<file path="config.mk">
export PLATFORM = ihp-sg13g2
export DESIGN_NAME = proc_rf_wb_arbiter
export DESIGN_NICKNAME = d
export VERILOG_FILES = /design/src/rtl/proc_rf_wb_arbiter.sv
export SDC_FILE = /design/constraint.sdc
export NUM_CORES = 1
export LEC_CHECK = 0
export BUFFER_PORTS_ARGS = -buffer_cell sg13g2_buf_1
export CORE_MARGIN = 20
export CORE_UTILIZATION = 35
export DETAILED_ROUTE_END_ITERATION = 8
export HOLD_SLACK_MARGIN = 0.05
export SYNTH_ARGS = -nofsm -noshare
export SYNTH_HDL_FRONTEND = slang
export SYNTH_SLANG_ARGS = --single-unit
</file>
<file path="constraint.sdc">
create_clock -name clk -period 1.3 [get_ports clk]
set_input_delay 0.26 -clock clk [delete_from_list [all_inputs] [get_ports clk]]
set_output_delay 0.26 -clock clk [all_outputs]
set_load 0.02 [all_outputs]
</file>
<file path="src/rtl/proc_rf_wb_arbiter.sv">
// Round-robin arbiter sharing the regfile write port between pipeline and mul/div writeback.
// Optional stall statistics: define PROC_RF_WB_ARB_STATS_EN to build the conflict counter.
module proc_rf_wb_arbiter #(
    parameter int p_addr_nbits = 5,
    parameter int p_data_nbits = 32
) (
    input  logic                    clk,
    input  logic                    reset,
    input  logic                    req0_val,
    output logic                    req0_rdy,
    input  logic [p_addr_nbits-1:0] req0_addr,
    input  logic [p_data_nbits-1:0] req0_data,
    input  logic                    req1_val,
    output logic                    req1_rdy,
    input  logic [p_addr_nbits-1:0] req1_addr,
    input  logic [p_data_nbits-1:0] req1_data,
    output logic                    wr_en,
    output logic [p_addr_nbits-1:0] wr_addr,
    output logic [p_data_nbits-1:0] wr_data,
    input  logic [p_addr_nbits-1:0] qry_addr0,
    output logic                    qry_pend0,
    input  logic [p_addr_nbits-1:0] qry_addr1,
    output logic                    qry_pend1,
    output logic                    busy,
    output logic [31:0]             conflict_count
);

    logic [1:0]              buf_val;
    logic [p_addr_nbits-1:0] buf_addr [2];
    logic [p_data_nbits-1:0] buf_data [2];
    logic                    prio;

    logic [1:0]              grant;
    logic                    flip;
    logic                    gidx;
    logic                    wr_hit;
    logic [1:0]              req_val;
    logic [1:0]              rdy;
    logic [p_addr_nbits-1:0] req_addr [2];
    logic [p_data_nbits-1:0] req_data [2];

    assign req_val     = {req1_val, req0_val};
    assign req_addr[0] = req0_addr;
    assign req_addr[1] = req1_addr;
    assign req_data[0] = req0_data;
    assign req_data[1] = req1_data;

    // Same nonzero destination: the mul/div entry is older, so it must land first.
    always_comb begin
        grant = '0;
        flip  = 1'b0;
        if (buf_val == 2'b11) begin
            if (buf_addr[0] == buf_addr[1] && buf_addr[1] != '0) begin
                grant = 2'b10;
            end else begin
                grant = prio ? 2'b10 : 2'b01;
                flip  = 1'b1;
            end
        end else begin
            grant = buf_val;
        end
    end

    assign gidx   = grant[1];
    assign wr_hit = (|grant) && (buf_addr[gidx] != '0);

    assign rdy      = ~{2{reset}} & (~buf_val | grant);
    assign req0_rdy = rdy[0];
    assign req1_rdy = rdy[1];

    assign wr_en   = !reset && wr_hit;
    assign wr_addr = wr_en ? buf_addr[gidx] : '0;
    assign wr_data = wr_en ? buf_data[gidx] : '0;

    assign qry_pend0 = !reset && (qry_addr0 != '0) &&
                       ((buf_val[0] && buf_addr[0] == qry_addr0) ||
                        (buf_val[1] && buf_addr[1] == qry_addr0));
    assign qry_pend1 = !reset && (qry_addr1 != '0) &&
                       ((buf_val[0] && buf_addr[0] == qry_addr1) ||
                        (buf_val[1] && buf_addr[1] == qry_addr1));

    assign busy = !reset && (|buf_val);

    always_ff @(posedge clk) begin
        if (reset) begin
            buf_val <= '0;
            prio    <= 1'b0;
        end else begin
            if (flip)
                prio <= ~prio;
            for (int unsigned i = 0; i < 2; i++) begin
                if (req_val[i] && rdy[i]) begin
                    buf_val[i]  <= 1'b1;
                    buf_addr[i] <= req_addr[i];
                    buf_data[i] <= req_data[i];
                end else if (grant[i]) begin
                    buf_val[i] <= 1'b0;
                end
            end
        end
    end

`ifdef PROC_RF_WB_ARB_STATS_EN
    logic [31:0] conflict_q;

    always_ff @(posedge clk) begin
        if (reset)
            conflict_q <= '0;
        else if ((&buf_val) && conflict_q != '1)
            conflict_q <= conflict_q + 32'd1;
    end

    assign conflict_count = conflict_q;
`else
    assign conflict_count = '0;
`endif

endmodule

</file>
==> results by group, run 1 <==
Outcome
  • Status: finished, violations left
  • Failing checks: fanout limit, setup timing

Critical path
  • Crit path largest cell delay: 0.26 ns
  • Worst reg-to-reg setup slack: -0.15 ns
  • Crit-path slowest cell: a221oi_1
  • CP Capture Type: primary output
  • Most used cell along the critical path: buf_2
  • CP startpoint kind: flop
  • Origin of the critical flop-to-flop path: buf_addr[1][0]
  • Critical path data arrival time: 1.63 ns
  • Kind of critical path: flop to primary output
  • Critical R2R Capture: buf_data[1][23]
  • Crit-path max FO: 8
  • Worst EP required: 1.04 ns
  • Reg2Reg Depth: 11
  • Crit-path cells: xnor2_1, nand4_1, a221oi_1, buf_4, buf_2, buf_8, nand3_1, o21ai_1, buf_2
  • Beginning of the critical path: buf_addr[0][3]
  • CP endpoint: wr_data[15]

Power
  • Sw frac: 0.1960
  • Gate power share: 0.167
  • Clock power share: 0.350
  • Design internal power: 6.317 mW
  • Cell Pwr Density: 700.9 mW/mm^2
  • Sequential share of power: 0.483
  • Leakage: 665.9 nW
  • Worst VDD drop: 0.01074 V
  • P_sw: 1.540 mW

Min path
  • Cell count of the worst hold path: 2
  • Hold Crit Class: input pin to flop

Final layout
  • Share of cells above drive strength 1: 0.2014
  • Fill cells: 1,114
  • N_diodes: 0
  • Layout Area Growth over Synthesis: 49.98%
  • Sequential Area: 0.003788 mm^2
  • Final nets: 785
  • Multi-input gate area: 0.003173 mm^2

Floorplan
  • Number of tapcells: 0
  • Die ar.: 0.03465 mm^2
  • Die Span X: 186.1 um
  • Top Ports: 163
  • # rows: 37
  • Chip height: 186.1 um
  • Initial Util: 0.3663
  • CORE AREA: 0.02041 mm^2

GRT
  • Metal4 Track Usage GR: 0.0005225
  • Most crowded layer after global routing: Metal2
  • Metal3 Usage GRT: 0.1107
  • Metal2 usage: 0.1847
  • Largest net degree at the start of global routing: 17
  • Initial antenna violation count: 0
  • Total GRT Usage: 0.07192
  • Vias in the first global route: 3,771
  • First-pass GRT wire length: 27,360 um
  • GR Overflow Total: 0

STA
  • Fin crit share: 1.456
  • Setup slack after layout: -0.5931 ns
  • Final setup viols: 116
  • Slew headroom: 0.8994
  • Final min period: 1.893 ns
  • FMAX: 528.2 MHz
  • Least-Margin Pin Slew: 0.2522 ns
  • Setup Skew: 0.003302 ns
  • Max-fanout violation count: 1
  • Setup_tns: -29.77 ns
  • Final Hold Fails: 0
  • Max Slew Vio Count: 0
  • RSZ-0062 raised after global routing: true

CTS
  • H-Tree Depth: 4
  • CTS max path bufs: 2
  • Sink Count: 77
  • CTS tree: done
  • Clock transition at the registers of the reported paths: 0.03 ns
  • Root Driver: buf_8
  • # hold bufs at CTS: 0
  • Worst-Skew Late Latency: 0.29 ns
  • Inserted Clock Buffers: 17

Logic synthesis
  • Synth Area per Inst: 18.74 um^2
  • Cells after synthesis: 399
  • Cell Area, Synth: 0.007475 mm^2
  • Synth Register Bits: 77
  • Synth warn: 1
  • Unique masters post-synth: 23
  • Seq/Total Area, Yosys: 0.5046

Placed design
  • Routability Congestion: 0.5418
  • Pre-CTS setup slack: -0.2746 ns
  • Hpwl dp: 15,170 um
  • Port buffer count: 130

Flow run
  • Maximum Capacitance Violations: 0

Drt
  • Post-DR vias/cell: 4.856
  • Metal3 routed WL: 7892 um
  • WL Metal2: 10,540 um
  • DR WL/cell: 26.37 um
  • First-pass DRT Iterations: 4
  • WL Metal4: 293 um
  • DRT Wirelength: 18,720 um
  • Vias: 3,448
  • Remaining DRCs: 0
  • Final ANT Viol Nets: 0
  • Drt initial violations: 155
==> cell usage after synthesis <==
cell type	count	area (um^2)
nand2_1	39	283.0
a21oi_1	10	90.72
buf_1	46	333.8
tielo	1	7.258
nor2b_1	2	18.14
o21ai_1	36	326.6
tiehi	1	7.258
nand3_1	39	353.8
or4_1	1	14.52
mux2_1	75	1361
dfrbpq_1	77	3772
nor2_1	9	65.32
nor4_1	7	76.20
nand2b_1	5	45.36
and2_1	3	27.22
a221oi_1	4	58.06
buf_2	2	18.14
xor2_1	16	232.2
nand4_1	1	10.89
buf_4	5	72.58
buf_16	3	136.1
xnor2_1	8	116.1
inv_1	9	48.99
==> metal layers <==
layer   share of wire  vias up
Metal5              0        -
Metal4          0.016        0
Metal3           0.42       57
Metal2           0.56     1474
Metal1              -     1917
==> worst max-delay path, delay by kind of cell, from the launching register on <==
kind | cells | cell delay, ns
buffers and inverters | 4 | 0.49
AO/OA/AOI/OAI | 2 | 0.31
AND/OR/NAND/NOR | 2 | 0.26
flip-flops | 1 | 0.18
XOR/XNOR | 1 | 0.10
==> logic make-up after synthesis <==
family	share of synthesized area
buffers and inverters	0.08155
DFF	0.5046
AOI/OAI and AO/OA	0.06359
xor gates and xnor gates	0.04660
muxes	0.1820
other	0.001942
and+or+nand+nor	0.1197
==> layout by cell type (no fill, tap or decap), drive strengths merged <==
cell	n
nand3	39
or4	1
nor2b	2
a21oi	10
nand2b	5
dfrbpq	77
inv	12
tiehi	77
nand2	39
nor4	7
a221oi	4
tielo	32
and2	3
xnor2	8
nand4	1
xor2	16
mux2	75
o21ai	36
buf	257
nor2	9
==> power groups by stage <==
stage               logic, mW  clock network, mW  registers (mW)
finish                   1.31               2.75            3.80
global route             1.42               2.92            3.83
CTS                      1.26               2.81            3.80
detailed placement       1.11                  0            3.82
global placement         1.09                  0            3.81
floorplan               0.725                  0            3.80
==> per-stage QoR <==
step                  util  cell area (um^2)  total power [mW]  hold slack [ns]  instances
floorplan                -              8383             4.526           0.2990        506
global placement    0.4724              9640             4.894           0.3083        660
detailed placement  0.4724              9640             4.935           0.3100        660
CTS                 0.5406             11030             7.876           0.1368        702
global route        0.5493             11210             8.170           0.1333        710
finish              0.5493             11210             7.858           0.1596        710
==> area by class of cell <==
class | count | area share
clock buffers | 29 | 0.07461
flip-flops and latches | 77 | 0.3379
tie cells | 109 | 0.07056
multi-input cells | 255 | 0.2831
clock inverters | 3 | 0.001457
repair buffers | 228 | 0.2275
inverters | 9 | 0.004855
==> sequential cells by signal (all words and copies together), names as in the netlist <==
register	cells
buf_data	64
buf_val	2
prio	1
buf_addr	10
==> timing repair <==
| item | 4_1_cts | 5_1_grt |
|---|---|---|
| cloned | 0 | 0 |
| pin swaps | 24 | 13 |
| gates resized for setup | 94 | 17 |
| setup buffers | 10 | 9 |
| setup endpoints to repair | 109 | 117 |
==> how the worst min path moves through the flow <==
stage	startpoint	endpoint	slack [ns]
after floorplan	buf_data[0][23]	buf_data[0][23]	0.30
after global placement	buf_data[0][13]	buf_data[0][13]	0.31
after detailed placement	buf_data[1][1]	buf_data[1][1]	0.31
after CTS	req0_data[27]	buf_data[0][27]	0.14
after global routing	req1_data[20]	buf_data[1][20]	0.13
final	req0_data[27]	buf_data[0][27]	0.16
(Power assumes the default switching activity.)
==> inputs of run 2 (changes only) <==
--- a/config.mk
+++ b/config.mk
@@ -10,6 +10,7 @@
 export CORE_UTILIZATION = 35
 export DETAILED_ROUTE_END_ITERATION = 8
 export HOLD_SLACK_MARGIN = 0.05
+export REMOVE_ABC_BUFFERS = 1
 export SYNTH_ARGS = -nofsm -noshare
 export SYNTH_HDL_FRONTEND = slang
 export SYNTH_SLANG_ARGS = --single-unit
==> results by group, run 2 (synthesized netlist as in run 1, its figures left out) <==
Drt
  • Remaining DRCs: 0
  • Drt initial violations: 163
  • Post-DR vias/cell: 4.980
  • DRT Wirelength: 18,810 um
  • First-pass DRT Iterations: 4
  • DR WL/cell: 26.61 um
  • Final ANT Viol Nets: 0
  • Vias: 3,521

Critical path
  • Crit-path max FO: 8
  • Critical path data arrival time: 1.51 ns
  • CP startpoint kind: flop
  • Kind of critical path: flop to primary output
  • Worst EP required: 1.04 ns
  • CP Capture Type: primary output
  • Crit-path slowest cell: or4_1
  • Crit path largest cell delay: 0.24 ns
  • Crit-path cells: buf_8, or4_1, nand2_2, a221oi_1, buf_2, buf_16, buf_16, buf_8, o21ai_1, buf_2

Placed design
  • Cell Area, Placed: 0.009683 mm^2
  • Placed instance count: 669
  • Hpwl dp: 15,040 um
  • Pre-CTS setup slack: -0.3159 ns
  • Routability Congestion: 0.5741
  • Port buffer count: 130

Floorplan
  • Die Span X: 186.1 um
  • # rows: 37
  • Top Ports: 163
  • Chip height: 186.1 um
  • CORE AREA: 0.02041 mm^2
  • Initial Util: 0.3663
  • Die ar.: 0.03465 mm^2
  • Number of tapcells: 0

GRT
  • GR Overflow Total: 0
  • Metal3 Usage GRT: 0.1253
  • Most crowded layer after global routing: Metal2
  • First-pass GRT wire length: 27,020 um
  • Largest net degree at the start of global routing: 17
  • Metal2 usage: 0.1612
  • Initial antenna violation count: 0
  • Metal4 Track Usage GR: 0.0006531
  • Total GRT Usage: 0.07091
  • Vias in the first global route: 3,836

STA
  • Final Hold Fails: 0
  • Slew headroom: 0.9082
  • Final min period: 1.769 ns
  • Final setup viols: 116
  • Least-Margin Pin Slew: 0.2301 ns
  • FMAX: 565.4 MHz
  • Fin crit share: 1.360
  • Setup slack after layout: -0.4686 ns
  • Max Slew Vio Count: 0
  • RSZ-0062 raised after global routing: true
  • Max-fanout violation count: 1
  • Setup Skew: 0.003510 ns

Final layout
  • Most flop-heavy register: buf_data
  • Final non-filler cell total: 707
  • Number of flip-flops in the largest register: 64
  • Layout Area Growth over Synthesis: 54.27%
  • N_diodes: 0
  • Commonest cells after routing, fill and taps aside: buf_1, tiehi, mux2_1, dfrbpq_1, buf_2
  • Share of cells above drive strength 1: 0.2192
  • Final instance area: 0.01153 mm^2
  • Final nets: 794
  • Largest regs: buf_data (64), buf_addr (10), buf_val (2)
  • Most common cell after layout, fill and taps aside: buf_1

CTS
  • Root Driver: buf_8
  • Clock transition at the registers of the reported paths: 0.03 ns
  • CTS tree: done
  • Inserted Clock Buffers: 17
  • Sink Count: 77
  • Worst-Skew Late Latency: 0.29 ns
  • CTS max path bufs: 2
  • H-Tree Depth: 4

Outcome
  • Failing checks: fanout limit, setup timing
  • Status: finished, violations left

Min path
  • Hold Crit Class: input pin to flop

Flow run
  • Maximum Capacitance Violations: 0

Power
  • Tot Pwr: 7.830 mW
  • Worst VDD drop: 0.008099 V
  • Cell Pwr Density: 678.9 mW/mm^2
  • Leakage: 661.3 nW
## run 2: cell count changes in the layout (fill, tap and decap cells not counted), sizes merged
cell  delta
buf      -3
## run 2: layer usage
layer | wire [um] | part of all wire | up-vias
Metal2 | 9459 | 0.50 | 1553
Metal5 | 0 | 0 | -
Metal4 | 271 | 0.014 | 0
Metal1 | - | - | 1920
Metal3 | 9079 | 0.48 | 48
## run 2: area by class of cell
| cell class | count | area [um^2] |
|---|---|---|
| clock buffers | 17 | 749.3 |
| clock inverters | 3 | 16.33 |
| fillers | 1073 | 8876 |
| inverters | 9 | 54.43 |
| multi-input cells | 255 | 3175 |
| flip-flops and latches | 77 | 3785 |
| tie cells | 109 | 791.1 |
| repair buffers | 237 | 2961 |
## run 2: worst max-delay path, delay by kind of cell (launching register included)
family	cells	cell delay, ns
flip-flops	1	0.19
buffers and inverters	6	0.58
AND/OR/NAND/NOR	2	0.29
AO/OA/AOI/OAI	2	0.16
## run 2: final timing paths
kind | startpoint | end | slack [ns] | cells after the start
worst max-delay path | buf_addr[1][1] | wr_data[26] | -0.47 | 10
worst min register to register | buf_data[1][31] | buf_data[1][31] | 0.32 | 1
worst min-delay path | req1_val | buf_val[1] | 0.15 | 3
worst max register to register | buf_addr[1][1] | buf_addr[1][2] | -0.22 | 11
## run 2: report_power, final
part	internal [mW]	switching, mW
Sequential	3.65	0.138
Clock	1.84	0.766
Combinational	0.808	0.618
## run 2: repair_timing
item                       4_1_cts  5_1_grt
setup endpoints to repair      116      117
gates resized for setup         89       67
hold buffers                     0        0
setup buffers                    4       18
pin swaps                       22       43
## run 2: per-stage QoR
stage | hold slack (ns) | setup TNS (ns) | util
after floorplan | 0.2994 | -157.63 | -
after global placement | 0.3085 | -16.24 | 0.4745
after detailed placement | 0.3096 | -19.23 | 0.4745
after CTS | 0.1271 | -28.55 | 0.5342
after global routing | 0.1307 | -39.56 | 0.5651
final | 0.1529 | -29.36 | 0.5651
